## src/rtl/lwc_pp_pkg.sv

```systemverilog
// Shared constants, FSM state encoding and byte-mask helper for lwc_post_processor.
package lwc_pp_pkg;

  localparam logic [3:0] OP_ENC   = 4'h2;
  localparam logic [3:0] OP_DEC   = 4'h3;
  localparam logic [3:0] TYPE_PT  = 4'h4;
  localparam logic [3:0] TYPE_CT  = 4'h5;
  localparam logic [3:0] TYPE_TAG = 4'h8;

  localparam logic [31:0] STATUS_SUCCESS = 32'hE000_0000;
  localparam logic [31:0] STATUS_FAILURE = 32'hF000_0000;

  localparam int HDR_TYPE_MSB = 31;
  localparam int HDR_TYPE_LSB = 28;
  localparam int HDR_EOI      = 26;
  localparam int HDR_EOT      = 25;
  localparam int HDR_LAST     = 24;
  localparam int HDR_LEN_MSB  = 15;

  typedef enum logic [2:0] {
    ST_IDLE      = 3'd0,
    ST_RD_HDR    = 3'd1,
    ST_WR_HDR    = 3'd2,
    ST_DATA      = 3'd3,
    ST_TAG_HDR   = 3'd4,
    ST_TAG       = 3'd5,
    ST_WAIT_AUTH = 3'd6,
    ST_STATUS    = 3'd7
  } pp_state_e;

  // vb[3] qualifies the most significant byte, vb[0] the least significant one.
  function automatic logic [31:0] byte_mask(input logic [31:0] data, input logic [3:0] vb);
    logic [31:0] res;
    res = 32'h0000_0000;
    for (int i = 0; i < 4; i++) begin
      res[8*i +: 8] = vb[i] ? data[8*i +: 8] : 8'h00;
    end
    return res;
  endfunction

endpackage

```

## src/rtl/lwc_post_processor.sv

```systemverilog
// LWC post-processor: rebuilds output headers, forwards core data/tag, appends status.
// Build option: define LWC_PP_BYTE_MASK_EN to zero invalid bytes of data words.
module lwc_post_processor
  import lwc_pp_pkg::*;
#(
  parameter int W         = 32,
  parameter int TAG_WORDS = 2
) (
  input  logic         clk,
  input  logic         rst,
  input  logic [W-1:0] cmd,
  input  logic         cmd_valid,
  output logic         cmd_ready,
  input  logic [W-1:0] bdo,
  input  logic         bdo_valid,
  output logic         bdo_ready,
  input  logic [3:0]   bdo_valid_bytes,
  input  logic         end_of_block,
  input  logic         msg_auth,
  input  logic         msg_auth_valid,
  output logic         msg_auth_ready,
  output logic [W-1:0] do_data,
  output logic         do_valid,
  input  logic         do_ready,
  output logic         do_last
);

  localparam int          TCW       = (TAG_WORDS > 1) ? $clog2(TAG_WORDS) : 1;
  localparam logic [15:0] TAG_BYTES = 16'(TAG_WORDS * 4);

  pp_state_e      state_q, state_d;
  logic           enc_q, enc_d;
  logic           auth_q, auth_d;
  logic           active_q;
  logic [27:0]    hdr_q, hdr_d;
  logic [15:0]    len_q, len_d;
  logic [TCW-1:0] tag_cnt_q, tag_cnt_d;

  logic [W-1:0]   wr_hdr_s;
  logic [W-1:0]   tag_hdr_s;
  logic [W-1:0]   data_out_s;
  logic           bdo_fire_s;
  pp_state_e      after_data_s;

  assign wr_hdr_s = {(enc_q ? TYPE_CT : TYPE_PT), hdr_q[27], hdr_q[HDR_EOI] & ~enc_q,
                     hdr_q[HDR_EOT], hdr_q[HDR_LAST] & ~enc_q, hdr_q[23:0]};
  assign tag_hdr_s  = {TYPE_TAG, 1'b0, 1'b1, 1'b1, 1'b1, 8'h00, TAG_BYTES};
  assign bdo_fire_s = bdo_valid & do_ready;
  assign after_data_s = enc_q ? ST_TAG_HDR : ST_WAIT_AUTH;

`ifdef LWC_PP_BYTE_MASK_EN
  assign data_out_s = byte_mask(bdo, bdo_valid_bytes);
  logic unused_s;
  assign unused_s = end_of_block;
`else
  assign data_out_s = bdo;
  logic unused_s;
  assign unused_s = ^{end_of_block, bdo_valid_bytes};
`endif

  // active_q keeps every ready low for the first cycle after reset.
  always_ff @(posedge clk) begin
    if (rst) begin
      state_q   <= ST_IDLE;
      enc_q     <= 1'b0;
      auth_q    <= 1'b0;
      active_q  <= 1'b0;
      hdr_q     <= 28'h0;
      len_q     <= 16'h0;
      tag_cnt_q <= '0;
    end else begin
      state_q   <= state_d;
      enc_q     <= enc_d;
      auth_q    <= auth_d;
      active_q  <= 1'b1;
      hdr_q     <= hdr_d;
      len_q     <= len_d;
      tag_cnt_q <= tag_cnt_d;
    end
  end

  // Next-state, counters and output mux.
  always_comb begin
    state_d        = state_q;
    enc_d          = enc_q;
    auth_d         = auth_q;
    hdr_d          = hdr_q;
    len_d          = len_q;
    tag_cnt_d      = tag_cnt_q;
    cmd_ready      = 1'b0;
    bdo_ready      = 1'b0;
    msg_auth_ready = 1'b0;
    do_valid       = 1'b0;
    do_last        = 1'b0;
    do_data        = '0;
    case (state_q)
      ST_IDLE: begin
        cmd_ready = active_q;
        if (cmd_valid && active_q) begin
          if (cmd[HDR_TYPE_MSB:HDR_TYPE_LSB] == OP_ENC) begin
            enc_d   = 1'b1;
            state_d = ST_RD_HDR;
          end else if (cmd[HDR_TYPE_MSB:HDR_TYPE_LSB] == OP_DEC) begin
            enc_d   = 1'b0;
            state_d = ST_RD_HDR;
          end else begin
            state_d = ST_IDLE;
          end
        end else begin
          state_d = ST_IDLE;
        end
      end
      ST_RD_HDR: begin
        cmd_ready = 1'b1;
        if (cmd_valid) begin
          hdr_d   = cmd[27:0];
          len_d   = cmd[HDR_LEN_MSB:0];
          state_d = ST_WR_HDR;
        end else begin
          state_d = ST_RD_HDR;
        end
      end
      ST_WR_HDR: begin
        do_valid = 1'b1;
        do_data  = wr_hdr_s;
        if (do_ready) begin
          state_d = (len_q != 16'h0) ? ST_DATA : after_data_s;
        end else begin
          state_d = ST_WR_HDR;
        end
      end
      ST_DATA: begin
        bdo_ready = do_ready;
        do_valid  = bdo_valid;
        do_data   = data_out_s;
        // Short final word: counter saturates at zero instead of wrapping.
        if (bdo_fire_s) begin
          if (len_q <= 16'd4) begin
            len_d   = 16'h0;
            state_d = after_data_s;
          end else begin
            len_d   = len_q - 16'd4;
          end
        end else begin
          state_d = ST_DATA;
        end
      end
      ST_TAG_HDR: begin
        do_valid = 1'b1;
        do_data  = tag_hdr_s;
        if (do_ready) begin
          tag_cnt_d = '0;
          state_d   = ST_TAG;
        end else begin
          state_d   = ST_TAG_HDR;
        end
      end
      ST_TAG: begin
        bdo_ready = do_ready;
        do_valid  = bdo_valid;
        do_data   = bdo;
        if (bdo_fire_s) begin
          if (tag_cnt_q == TCW'(TAG_WORDS - 1)) begin
            tag_cnt_d = '0;
            state_d   = ST_STATUS;
          end else begin
            tag_cnt_d = tag_cnt_q + TCW'(1);
          end
        end else begin
          state_d = ST_TAG;
        end
      end
      ST_WAIT_AUTH: begin
        msg_auth_ready = 1'b1;
        if (msg_auth_valid) begin
          auth_d  = msg_auth;
          state_d = ST_STATUS;
        end else begin
          state_d = ST_WAIT_AUTH;
        end
      end
      ST_STATUS: begin
        do_valid = 1'b1;
        do_last  = 1'b1;
        do_data  = (enc_q || auth_q) ? STATUS_SUCCESS : STATUS_FAILURE;
        if (do_ready) begin
          state_d = ST_IDLE;
        end else begin
          state_d = ST_STATUS;
        end
      end
      default: begin
        state_d = ST_IDLE;
      end
    endcase
  end

endmodule

```

## config.mk

```make
export PLATFORM = asap7
export DESIGN_NAME = lwc_post_processor
export DESIGN_NICKNAME = d
export VERILOG_FILES = /design/src/rtl/lwc_pp_pkg.sv /design/src/rtl/lwc_post_processor.sv
export SDC_FILE = /design/constraint.sdc
export NUM_CORES = 1
export LEC_CHECK = 0
export BUFFER_PORTS_ARGS = -buffer_cell BUFx2_ASAP7_75t_R
export CORE_ASPECT_RATIO = 2
export CORE_MARGIN = 1
export CORE_UTILIZATION = 35
export CORNER = WC
export CTS_CLUSTER_SIZE = 28
export DETAILED_ROUTE_END_ITERATION = 8
export PLACE_DENSITY = 0.57
export SETUP_SLACK_MARGIN = 30.0
export SLEW_MARGIN = 25
export SYNTH_ARGS = -nofsm -noshare
export SYNTH_HDL_FRONTEND = slang
export SYNTH_SLANG_ARGS = --single-unit
export TNS_END_PERCENT = 50
```

## constraint.sdc

```tcl
# times in ps, capacitances in fF
create_clock -name clk -period 640 [get_ports clk]
set_clock_uncertainty 20 [all_clocks]
set_input_delay 64 -clock clk [delete_from_list [all_inputs] [get_ports clk]]
set_output_delay 64 -clock clk [all_outputs]
set_load 3 [all_outputs]
```

### Word level (Yosys, flattened, before mapping)

Cells that the tools add are included.

| operators by class | value |
|---|---|
| multipliers | 0 |
| add/subtract/negate cells | 2 |
| eq/ne operators | 15 |
| reduce and logical (&&, ||, !) cells | 15 |
| shifts and indexed selects | 0 |
| bitwise logic cells | 4 |
| muxes and demuxes | 34 |
| div/mod/pow operators | 0 |
| magnitude comparators | 1 |

Operators with widths:

| kind | count |
|---|---|
| case mux 32 bit (4 select lines) | 1 |
| 2-to-1 mux 16 bit | 3 |
| case mux 16 bit (2 select lines) | 1 |
| 2-to-1 mux 29 bit | 1 |
| 2-to-1 mux 3 bit | 8 |
| case mux 3 bit (8 select lines) | 1 |
| less-or-equal comparator 16 x 3 -> 1 bit, second input constant | 1 |
| nonzero test 16 bit | 1 |
| subtractor 16 x 3 -> 16 bit, second input constant | 1 |
| 2-to-1 mux 1 bit | 14 |
| == test 3 bit, second input constant | 4 |
| AND reduction 3 bit | 3 |
| == test 4 x 2 -> 1 bit, second input constant | 2 |
| inequality test 2 bit, second input constant | 4 |
| == test 3 x 2 -> 1 bit, second input constant | 2 |
| inequality test 3 bit, second input constant | 2 |
| case mux 1 bit (2 select lines) | 3 |
| AND reduction 2 bit | 3 |
| nonzero test 2 bit | 3 |
| 2-to-1 mux 2 bit | 2 |
| bitwise AND 1 bit | 3 |
| == test 3 x 1 -> 1 bit, second input constant | 1 |
| logical NOT 3 bit | 1 |
| OR reduction 3 bit | 1 |
| 5 further kinds | 5 |

| storage, ports and cells | value |
|---|---|
| memory bits (writable) | 0 |
| flip-flop bits (word level) | 51 |
| input port bits | 76 |
| output and inout bits | 37 |
| memories kept | 0 |
| bits in latches | 0 |
| memory bits (read-only) | 0 |

### Logic depth before layout (Yosys ltp)

Gate-level depths: netlist (run 1).

| logic depth | value |
|---|---|
| word-level depth | 5 |
| gate-level depth with buffers | 8 |
| depth with buffers taken out | 5 |

### Worst setup path after synthesis (run 1)

Ideal clock, no wire load.

| timing | value |
|---|---|
| path kind | register to register |
| start | register len_q[2] |
| end | register len_q[11] |
| slack | 192.7 ps |
| stages on the path, launching flop included | 8 |
| data required time | 612.1 ps |
| arrival time | 419.3 ps |
| clock period less this slack | 447.3 ps |
| cells stage by stage | DFFHQNx1 -> AND3x1 -> BUFx3 -> AND5x1 -> XNOR2x2 -> AO221x1 -> OA211x2 -> BUFx6f |

| on the way | value |
|---|---|
| cells in the longest elaborated chain, start to end | 4 |

RTL lines:

| item | line | text |
|---|---|---|
| start: declaration | lwc_post_processor.sv:36 | `logic [15:0] len_q, len_d;` |
| start signal: assignment | lwc_post_processor.sv:77 | `len_q <= len_d;` |
| subtractor 16 x 3 -> 16 bit / less-or-equal comparator 16 x 3 -> 1 bit (equally long branches) | lwc_post_processor.sv:142, lwc_post_processor.sv:138 |  |
| 2-to-1 mux 16 bit * | lwc_post_processor.sv:138 | `if (len_q <= 16'd4) begin` |
| 2-to-1 mux 16 bit * | lwc_post_processor.sv:137 | `if (bdo_fire_s) begin` |
| case mux 16 bit (2 select lines) * | lwc_post_processor.sv:96 | `case (state_q)` |

Every way passes the cells marked *; elsewhere a longest branch is shown, timed or not. The select of a mux whose other input is x is not followed.
A chain may end at the register's enable or synchronous reset.

### Final worst setup path (run 1)

| timing | value |
|---|---|
| start | register state_q[1] |
| end | output port do_data[13] |

| on the way | value |
|---|---|
| cells in the longest elaborated chain, start to end | 3 |

RTL lines:

| item | line | text |
|---|---|---|
| start: declaration | lwc_post_processor.sv:31 | `pp_state_e state_q, state_d;` |
| start signal: assignment | lwc_post_processor.sv:72 | `state_q <= state_d;` |
| == test 3 bit / == test 3 x 2 -> 1 bit (equally long branches) | lwc_post_processor.sv:96 |  |
| OR reduction 2 bit (no source line) | -- |  |
| case mux 32 bit (4 select lines) * | lwc_post_processor.sv:96 |  |
| end: declaration | lwc_post_processor.sv:22 | `output logic [W-1:0] do_data,` |

Every way passes the cells marked *; elsewhere a longest branch is shown, timed or not.

==> impl_metrics.yaml, run 1 <==
status:
  outcome: "finished clean"
synthesis:
  ys_types: 36
  most_frequent_cells_after_synthesis: "82 x BUFx2_ASAP7_75t_R, 51 x DFFHQNx1_ASAP7_75t_R, 37 x INVx1_ASAP7_75t_R"
  post_synth.cell_area_avg_um2: 0.116
  synth-seq-cells: 51
  yosys.cell_count.top_type: "BUFx2_ASAP7_75t_R"
  synth_fp_nets: 512
  yosys_warnings: 1
  total_standard_cell_area_after_synthesis_um2: 50.4
  synthDominantCellAreaShare: 0.295
  synthArstFlopShare: 0
  synthCells: 436
  post_synth_main_area_contributors: "DFFHQNx1_ASAP7_75t_R 30%, BUFx2_ASAP7_75t_R 12%, OA211x2_ASAP7_75t_R 8.3%"
  synth_flop_cell: "DFFHQNx1_ASAP7_75t_R"
  synth_seq_area_share: 0.295
  yosysTopAreaCell: "DFFHQNx1_ASAP7_75t_R"
final_layout:
  seq_area_um2: 14.9
  layout-drive-gt1-share: 0.499
  layout.nets: 554
  area_growth_synth_to_finish_pct: 13.8
  fillers: 765
  multi_input_gate_area_in_the_final_layout_um2: 27.0
  finish.utilization: 0.406
  insertedDiodeCount: 0
setup_path:
  required_arrival_time_at_the_worst_endpoint_ps: 556
  critical-path-max-stage-delay_ps: 115
  path_cells: "INVx2, AND3x1, OR2x4, AO32x1, BUFx2"
  worst-endpoint-arrival_ps: 502
  worstSetupStartpointType: "flop"
  critical_path_peak_fanout: 26
  worst_setup_path_end_kind: "primary output"
  critical_path.slowest_cell: "DFFHQNx2_ASAP7_75t_R"
  setup.worst_path.class: "reg -> out"
sta:
  fmaxAchievable_mhz: 1710
  rsz0062_at_grt: "false"
  setup-violations-final: 0
  finalWorstPathRequiredPeriod_ps: 586
  max_slew_headroom: 0.446
  final_min_period_over_clock_period: 0.916
  final-max-slew-violation-count: 0
  setup_total_negative_slack_ps: 0
  final_hold_violation_count: 0
  worst_slack_ps: 53.6
  timing_worst_slew_pin_value_ps: 177
clocking:
  ctsHtreeMaxLevel: 2
  max-clock-path-buffers: 2
  cts_num_sinks: 51
  numCtsBuffers: 5
  cts_tree: "done"
  cts_root_buffer: "BUFx4_ASAP7_75t_R"
  clk-insertion-delay-late_ps: 87
  clk_pin_slew_ps: 48
placement:
  post-place-ws_ps: 74.9
  gp_congestion: 0.521
  port-buffer-count: 107
  place.detailed.hpwl_um: 972
drt:
  detailroute.via_count: 4083
  pre_antenna_drt_iters: 4
  wirelength_mm: 1.26
  drt-wirelength-per-cell_um: 2.09
  routed_via_density: 6.77
  drtIter0Drc: 74
  route.antenna.remaining_nets: 0
  drcViolationCount: 0
floorplan:
  fp.coreArea_um2: 141
  floorplan.die.height_um: 19.0
  io_pins: 113
  die_width_um: 10.5
  full_die_area_um2: 199
  initial_util: 0.357
  rows: 62
power_and_ir_drop:
  swShare: 0.280
  power-per-cell-area_nw_per_um2: 2460
  seq_power_share: 0.543
  p_leak_nw: 817
  power_frac_clock: 0.287
  totalPowerFinal_mw: 0.141
  comb_power_share: 0.169
  cell_internal_pwr_mw: 0.101
  power.net_switching_mw: 0.0394
  max-vdd-ir-drop_uv: 974
global_routing:
  grt_pass1_vias: 3931
  grt_start_max_net_pins: 49
  wire_length_of_the_first_global_routing_pass_mm: 1.97
  total_overflow_reported_by_the_global_router: 0
  track_usage: 0.0765
hold_path:
  holdCritPathClass: "in -> reg"
job:
  drv_cap: 0
==> cell type report <==
| cell class | count | share of cell area |
|---|---|---|
| clock inverter | 3 | 0.00509 |
| inverter | 39 | 0.0305 |
| timing repair buffer | 125 | 0.161 |
| multi-input combinational | 256 | 0.471 |
| tap | 124 | 0.0631 |
| sequential | 51 | 0.260 |
| clock buffer | 5 | 0.00891 |
==> power by group through the flow <==
stage	clock network, mW	registers [mW]	logic, mW
after floorplan	0	0.0795	0.0161
after detailed placement	0	0.0799	0.0230
after global placement	0	0.0799	0.0228
final	0.0405	0.0765	0.0239
after CTS	0.0411	0.0766	0.0235
after global routing	0.0429	0.0766	0.0250
==> kinds of logic after synthesis <==
logic type      Yosys count  share of synthesized area
flops                    51                      0.295
compound gates          131                      0.301
simple gates            124                      0.231
xor+xnor                  1                    0.00318
buf+inv                 129                      0.169
==> cell usage in the layout, fill, tap and decap left out, types with 2 or more instances in the layout <==
| cell type | synthesis | final |
|---|---|---|
| AOI221x1_ASAP7_75t_R | 2 | 2 |
| DFFHQNx2_ASAP7_75t_R | 0 | 3 |
| AOI211x1_ASAP7_75t_R | 2 | 2 |
| AND3x1_ASAP7_75t_R | 11 | 11 |
| BUFx4_ASAP7_75t_R | 0 | 5 |
| OAI21x1_ASAP7_75t_R | 6 | 6 |
| AO21x1_ASAP7_75t_R | 12 | 12 |
| OA21x2_ASAP7_75t_R | 21 | 21 |
| AO32x1_ASAP7_75t_R | 33 | 33 |
| INVx1_ASAP7_75t_R | 37 | 36 |
| AND2x2_ASAP7_75t_R | 14 | 14 |
| AOI21x1_ASAP7_75t_R | 12 | 12 |
| AOI22x1_ASAP7_75t_R | 2 | 2 |
| AND5x1_ASAP7_75t_R | 4 | 4 |
| OR3x1_ASAP7_75t_R | 14 | 14 |
| AND4x1_ASAP7_75t_R | 8 | 8 |
| INVx2_ASAP7_75t_R | 2 | 3 |
| OR2x2_ASAP7_75t_R | 21 | 20 |
| DFFHQNx1_ASAP7_75t_R | 51 | 48 |
| NOR3x1_ASAP7_75t_R | 2 | 2 |
| NAND2x1_ASAP7_75t_R | 22 | 22 |
| OR4x1_ASAP7_75t_R | 5 | 5 |
| BUFx3_ASAP7_75t_R | 6 | 3 |
| OA211x2_ASAP7_75t_R | 36 | 36 |
| NOR2x1_ASAP7_75t_R | 18 | 18 |
| BUFx2_ASAP7_75t_R | 82 | 121 |
==> layer usage <==
layer | global-route usage | up-vias | wire, µm
M2 | 0.146 | 2177 | 412
M7 | 0 | - | 0
M4 | 0.0142 | 68 | 97
M1 | - | 1581 | -
M3 | 0.173 | 257 | 669
M5 | 0.0348 | 0 | 78
M6 | 0 | 0 | 0
==> critical path, delay by kind of cell, from the launching register on <==
kind	cells	cell delay, ps
AND/OR/NAND/NOR	2	151
buffers and inverters	2	85
AO/OA/AOI/OAI	1	54
flip-flops	1	115
==> registers in the layout, summed over array words and instances (netlist names) <==
signal     flops
active_q       1
state_q        3
enc_q          1
tag_cnt_q      1
len_q         16
hdr_q         28
auth_q         1
==> path summary, 6_finish.rpt <==
path	from	end	slack (ps)	cells past startpoint
worst min register to register	hdr_q[15]	hdr_q[15]	84	2
worst max-delay path	state_q[1]	do_data[13]	54	5
worst max register to register	state_q[1]	hdr_q[18]	116	7
worst min-delay path	cmd[3]	hdr_q[3]	4	2
==> stage by stage <==
stage	hold WS, ps	area [µm²]	std cells
floorplan	55.1	50.4	436
global placement	82.5	55.8	586
detailed placement	83.9	55.8	586
CTS	2.58	57.1	600
global route	1.47	57.3	603
finish	4.49	57.3	603
==> repair_timing <==
item	in CTS	in global routing
hold buffers	6	0
setup buffers	0	3
endpoints found under the setup margin	26	24
gates cloned	0	0
endpoints found under the hold margin	6	0
pin swaps	0	0
gates resized for setup	3	1
Note: power is estimated with default switching activity, not from simulation.
==> run 2, diff against run 1 <==
- ABC_AREA: not set -> 1
- CORE_ASPECT_RATIO: 2 -> not set
- GPL_TIMING_DRIVEN: not set -> 0
==> run 2 against run 1 <==
Net effect:
- clock power increased by 2%
- maximum frequency decreased by 0.49%
- synthesized cell count decreased by 6.7%
- total power decreased by 0.29%
- die area decreased by 4.7%
- sequential cell count unchanged
- combinational power decreased by 3%
- register-to-register slack improved by 47 ps
- setup slack got worse by 2.9 ps
- worst hold slack improved by 4.6 ps
- critical path depth increased by 4
- largest cell class unchanged
==> impl_metrics.yaml, run 2 <==
drt:
  route.antenna.remaining_nets: 0
  wl_m4_um: 101
  detailroute.via_count: 4128
  drt-wirelength-per-cell_um: 1.90
  routed_via_density: 6.48
  m3_length_um: 548
  wirelength_m2_um: 508
  drcViolationCount: 0
  drtIter0Drc: 92
  route.top_layer_used: "M5"
  wirelength_mm: 1.21
  pre_antenna_drt_iters: 3
global_routing:
  grt_pass1_vias: 3952
  wire_length_of_the_first_global_routing_pass_mm: 1.92
  total_overflow_reported_by_the_global_router: 0
  grt_start_max_net_pins: 19
  track_usage: 0.0781
final_layout:
  largest_reg_flops: 28
  layout-drive-gt1-share: 0.510
  layout_top_registers: "hdr_q x28, len_q x16, state_q x3"
  finish.utilization: 0.456
  multi_input_gate_area_in_the_final_layout_um2: 26.8
  final_cell_area_um2: 62.0
  final_cell_mix: "179 x BUFx2_ASAP7_75t_R, 55 x OA21x2_ASAP7_75t_R, 51 x DFFHQNx1_ASAP7_75t_R, 48 x INVx1_ASAP7_75t_R, 34 x AOI21x1_ASAP7_75t_R"
  registers.top_by_ff_count: "hdr_q"
  mostFrequentLayoutCell: "BUFx2_ASAP7_75t_R"
  insertedDiodeCount: 0
  layout.nets: 626
  seq_area_um2: 14.9
  fillers: 709
  area_growth_synth_to_finish_pct: 28.1
  final_cell_count_no_fill: 637
placement:
  place.detailed.hpwl_um: 978
  detailed_place.area_um2: 58.7
  port-buffer-count: 106
  post-place-ws_ps: 89.2
  post-place-cells: 599
  gp_congestion: 0.544
status:
  outcome: "finished clean"
setup_path:
  required_arrival_time_at_the_worst_endpoint_ps: 556
  worstSetupStartpointType: "flop"
  setup.worst_path.class: "reg -> out"
  path_cells: "BUFx6f, INVx2, AND3x2, NOR2x1, INVx2, BUFx3, AO32x1, BUFx2, BUFx2"
  critical_path_peak_fanout: 10
  critical-path-max-stage-delay_ps: 87
  critical_path.slowest_cell: "DFFHQNx1_ASAP7_75t_R"
  worst_setup_path_end_kind: "primary output"
  worst-endpoint-arrival_ps: 505
  r2r_setup_slack_ps: 162
sta:
  setup-violations-final: 0
  max_slew_headroom: 0.661
  hold_slack_ps: 9.12
  final_min_period_over_clock_period: 0.921
  rsz0062_at_grt: "true"
  worst_slack_ps: 50.7
  setup_total_negative_slack_ps: 0
  timing_worst_slew_pin_value_ps: 108
  final-max-slew-violation-count: 0
  finalWorstPathRequiredPeriod_ps: 589
  final_hold_violation_count: 0
  fmaxAchievable_mhz: 1700
synthesis:
  synthArstFlopShare: 0
  synth-xor-area-share: 0.0166
  synth_comb_area_leader: "compound AO/OA/AOI/OAI gates"
  synthCells: 407
  yosys_warnings: 1
  yosysTopAreaCell: "DFFHQNx1_ASAP7_75t_R"
  yosys.cell_count.top_type: "OA21x2_ASAP7_75t_R"
  post_synth.cell_area_avg_um2: 0.119
  synth_fa_ha_area_frac: 0
  synth-compound-area-share: 0.369
  synth_fp_nets: 483
  synth-seq-cells: 51
  synth_flop_cell: "DFFHQNx1_ASAP7_75t_R"
  synth-simple-area-share: 0.167
  ys_types: 31
  most_frequent_cells_after_synthesis: "55 x OA21x2_ASAP7_75t_R, 51 x DFFHQNx1_ASAP7_75t_R, 50 x INVx1_ASAP7_75t_R"
  synthDominantCellAreaShare: 0.307
  synth_seq_area_share: 0.307
  total_standard_cell_area_after_synthesis_um2: 48.4
  post_synth_main_area_contributors: "DFFHQNx1_ASAP7_75t_R 31%, OA21x2_ASAP7_75t_R 12%, AOI21x1_ASAP7_75t_R 8.2%"
power_and_ir_drop:
  max-vdd-ir-drop_uv: 924
  power-per-cell-area_nw_per_um2: 2260
  totalPowerFinal_mw: 0.140
  p_leak_nw: 932
clocking:
  cts_num_sinks: 51
  clk_pin_slew_ps: 48
  clk-insertion-delay-late_ps: 88
  numCtsBuffers: 5
  ctsHtreeMaxLevel: 2
  cts_tree: "done"
  max-clock-path-buffers: 2
  cts_root_buffer: "BUFx4_ASAP7_75t_R"
floorplan:
  io_pins: 113
  initial_util: 0.356
  floorplan.die.height_um: 13.8
  rows: 43
  full_die_area_um2: 189
  die_width_um: 13.8
  fp.coreArea_um2: 136
job:
  drv_cap: 0
hold_path:
  holdCritPathClass: "in -> reg"
-- run 2: cell types whose count changed in the layout (fill, tap and decap cells not counted), moves of 6 or more --
cell	previous run	this run
AO221x1_ASAP7_75t_R	1	7
AND4x1_ASAP7_75t_R	8	0
OA21x2_ASAP7_75t_R	21	55
AO21x1_ASAP7_75t_R	12	23
AO32x1_ASAP7_75t_R	33	24
OR2x2_ASAP7_75t_R	20	0
OA211x2_ASAP7_75t_R	36	3
OR3x1_ASAP7_75t_R	14	2
INVx1_ASAP7_75t_R	36	48
NAND3x1_ASAP7_75t_R	0	7
OAI21x1_ASAP7_75t_R	6	13
BUFx2_ASAP7_75t_R	121	179
AOI21x1_ASAP7_75t_R	12	34
-- run 2: layout make-up --
cell class / count / share of cell area
clock buffer: 5 / 0.00823
timing repair buffer: 136 / 0.160
sequential: 51 / 0.240
multi-input combinational: 250 / 0.432
tap: 86 / 0.0404
clock inverter: 3 / 0.00870
buffer: 52 / 0.0696
inverter: 54 / 0.0411
-- run 2: worst max-delay path: cells and delay by family, from the launching register on --
kind                   cells  cell delay [ps]
buffers and inverters      6              202
DFF                        1               87
and+or+nand+nor            2               87
AOI/OAI and AO/OA          1               40
-- run 2: path summary, 6_finish.rpt --
kind,start,endpoint,cells after the start
max reg2reg,len_q[5],len_q[4],8
min reg2reg,len_q[15],len_q[15],3
max,state_q[0],do_data[2],9
min,msg_auth,auth_q,3
-- run 2: layer usage --
metal | vias up | GRT usage
M1 | 1654 | -
M2 | 2188 | 0.188
M3 | 226 | 0.146
M4 | 60 | 0.0222
M5 | 0 | 0.0264
M6 | 0 | 0
M7 | - | 0
-- run 2: where the power goes --
part	switching (mW)	total, mW	internal [mW]	leakage [nW]
Clock	0.0273	0.0413	0.0140	14.0
Sequential	0.000599	0.0760	0.0752	129
Combinational	0.0109	0.0232	0.0115	789
Total	0.0387	0.140	0.101	932
-- run 2: cell families (layout without fill, tap and decap cells) --
group,after synthesis,in the layout
AND/OR/NAND/NOR,82,82
buffers and inverters,106,250
AO/OA/AOI/OAI,163,163
XOR/XNOR,5,5
flip-flops,51,51
-- run 2: repair_timing --
action / in CTS / in global routing
hold buffers: 28 / 0
endpoints found under the setup margin: 30 / 21
resized for setup: 6 / 1
hold endpoints to repair: 38 / 0
setup buffers: 2 / 0
==> run 3, diff against run 2 <==
- CORE_ASPECT_RATIO: not set -> 1.75
==> run 3 against run 2 <==
Net effect:
- first-iteration DRC count fell by 25%
- total power rose by 7.8%
- global-route usage rose by 0.14 points
- die area rose by 0.99%
- sequential cell count did not move
- cell area rose by 1.6%
- combinational power barely moved
- routed wire length rose by 2.6%
- maximum frequency rose by 0.34%
- non-clock buffer count rose by 1
- largest power group unchanged
==> impl_metrics.yaml, run 3 (synthesized netlist as in run 2, its figures left out) <==
setup_path:
  worst-r2r-cell-count: 11
  worstSetupEndpoint: "do_data[23]"
  r2r_setup_slack_ps: 147
  worst-endpoint-arrival_ps: 503
  critical_path_peak_fanout: 10
  critical-path-max-stage-delay_ps: 88
  required_arrival_time_at_the_worst_endpoint_ps: 556
  worst_setup_path_end_kind: "primary output"
  path_cells: "BUFx6f, INVx2, AND3x2, NOR2x1, INVx2, BUFx3, AO32x1, BUFx2, BUFx2"
  worstSetupStartpointType: "flop"
  critical_path.reg2reg.endpoint: "len_q[13]"
  setup.worst_path.class: "reg -> out"
  crit_path_start: "state_q[0]"
  critical_path.slowest_cell: "DFFHQNx1_ASAP7_75t_R"
  r2r-start: "state_q[2]"
power_and_ir_drop:
  p_leak_nw: 941
  max-vdd-ir-drop_uv: 849
  power-per-cell-area_nw_per_um2: 2400
floorplan:
  rows: 57
  fp.coreArea_um2: 136
  io_pins: 113
  initial_util: 0.355
  full_die_area_um2: 191
  floorplan.die.height_um: 17.6
  die_width_um: 10.9
drt:
  drcViolationCount: 0
  detailroute.via_count: 4072
  pre_antenna_drt_iters: 3
  wirelength_mm: 1.25
  m3_length_um: 647
  wl_m4_um: 76
  routed_via_density: 6.11
  drtIter0Drc: 69
  wirelength_m2_um: 453
  drt-wirelength-per-cell_um: 1.87
  route.antenna.remaining_nets: 0
sta:
  final_hold_violation_count: 0
  setup-violations-final: 0
  fmaxAchievable_mhz: 1700
  final-max-slew-violation-count: 0
  max_slew_headroom: 0.657
  rsz0062_at_grt: "false"
  finalWorstPathRequiredPeriod_ps: 587
  setup_total_negative_slack_ps: 0
  timing_worst_slew_pin_value_ps: 110
  hold_slack_ps: 8.90
  final_min_period_over_clock_period: 0.918
clocking:
  cts_tree: "done"
  ctsHtreeMaxLevel: 2
  numCtsBuffers: 5
  clk-insertion-delay-late_ps: 87
  max-clock-path-buffers: 2
  cts_num_sinks: 51
  cts_root_buffer: "BUFx4_ASAP7_75t_R"
  clk_pin_slew_ps: 46
placement:
  port-buffer-count: 106
  post-place-cells: 627
  gp_congestion: 0.542
  place.detailed.hpwl_mm: 1.01
global_routing:
  grt_pass1_vias: 4055
  track_usage: 0.0795
  total_overflow_reported_by_the_global_router: 0
  wire_length_of_the_first_global_routing_pass_mm: 1.95
  grt_start_max_net_pins: 17
final_layout:
  registers.top_by_ff_count: "hdr_q"
  insertedDiodeCount: 0
  layout.nets: 627
  fillers: 814
  area_growth_synth_to_finish_pct: 30.1
  mostFrequentLayoutCell: "BUFx2_ASAP7_75t_R"
  largest_reg_flops: 28
  layout_top_registers: "hdr_q x28, len_q x16, state_q x3"
  final_cell_mix: "180 x BUFx2_ASAP7_75t_R, 55 x OA21x2_ASAP7_75t_R, 51 x DFFHQNx1_ASAP7_75t_R, 48 x INVx1_ASAP7_75t_R, 34 x AOI21x1_ASAP7_75t_R"
  layout-drive-gt1-share: 0.511
  final_cell_count_no_fill: 666
  seq_area_um2: 14.9
  multi_input_gate_area_in_the_final_layout_um2: 26.8
job:
  drv_cap: 0
hold_path:
  holdCritPathClass: "in -> reg"
  hold_path_depth: 4
status:
  outcome: "finished clean"
==> run 3: cell count changes in the layout (fill, tap and decap cells not counted) <==
cell / change
INVx6_ASAP7_75t_R: -1
BUFx4f_ASAP7_75t_R: +1
BUFx24_ASAP7_75t_R: +1
BUFx2_ASAP7_75t_R: +1
CKINVDCx5p33_ASAP7_75t_R: -1
==> run 3: how the worst min path moves through the flow <==
stage | start | to | slack (ps)
floorplan | cmd[4] | len_q[4] | 53
global placement | len_q[15] | len_q[15] | 75
detailed placement | len_q[15] | len_q[15] | 77
CTS | bdo_valid | state_q[1] | 8
global route | cmd[22] | hdr_q[22] | 7
finish | bdo_valid | state_q[1] | 9
==> run 3: routing by layer <==
metal / vias to the layer above / part of all wire / track usage
M7: - / 0 / 0
M6: 0 / 0 / 0
M5: 0 / 0.054 / 0.0331
M4: 68 / 0.061 / 0.0172
M3: 190 / 0.52 / 0.177
M2: 2158 / 0.36 / 0.157
M1: 1656 / - / -
==> run 3: cell type report <==
type | count | area share
Multi-Input combinational cell | 250 | 0.425
Buffer | 52 | 0.0685
Sequential cell | 51 | 0.236
Timing Repair Buffer | 137 | 0.159
Clock inverter | 1 | 0.00162
Inverter | 54 | 0.0405
Tap cell | 114 | 0.0528
Clock buffer | 7 | 0.0169
==> run 3: timing repair <==
action                                  4_1_cts  5_1_grt
gates cloned                                  0        0
resized for setup                             6        1
hold buffers                                 28        0
setup buffers                                 3        0
endpoints found under the hold margin        38        0
endpoints found under the setup margin       30       21
==> run 3: metrics by stage <==
step	power, mW	util	cell area [µm²]	worst slack, ps
6_report	0.151	0.462	63.0	52.7
5_1_grt	0.155	0.462	63.0	31.0
4_1_cts	0.153	0.462	63.0	38.7
3_5_place_dp	0.100	0.436	59.5	92.3
3_3_place_gp	0.100	0.436	59.5	93.7
2_1_floorplan	0.0918	-	48.4	163
==> run 3: critical path: cells and delay by family, from the launching register on <==
family	cells	cell delay, ps
AO/OA/AOI/OAI	1	40
flip-flops	1	88
buffers and inverters	6	200
AND/OR/NAND/NOR	2	86
==> run 3: report_power, final <==
| group | total [mW] | switching [mW] | internal, mW | leakage [nW] |
|---|---|---|---|---|
| logic | 0.0232 | 0.0109 | 0.0116 | 790 |
| registers | 0.0760 | 0.000616 | 0.0752 | 129 |
| clock network | 0.0522 | 0.0258 | 0.0264 | 21.8 |
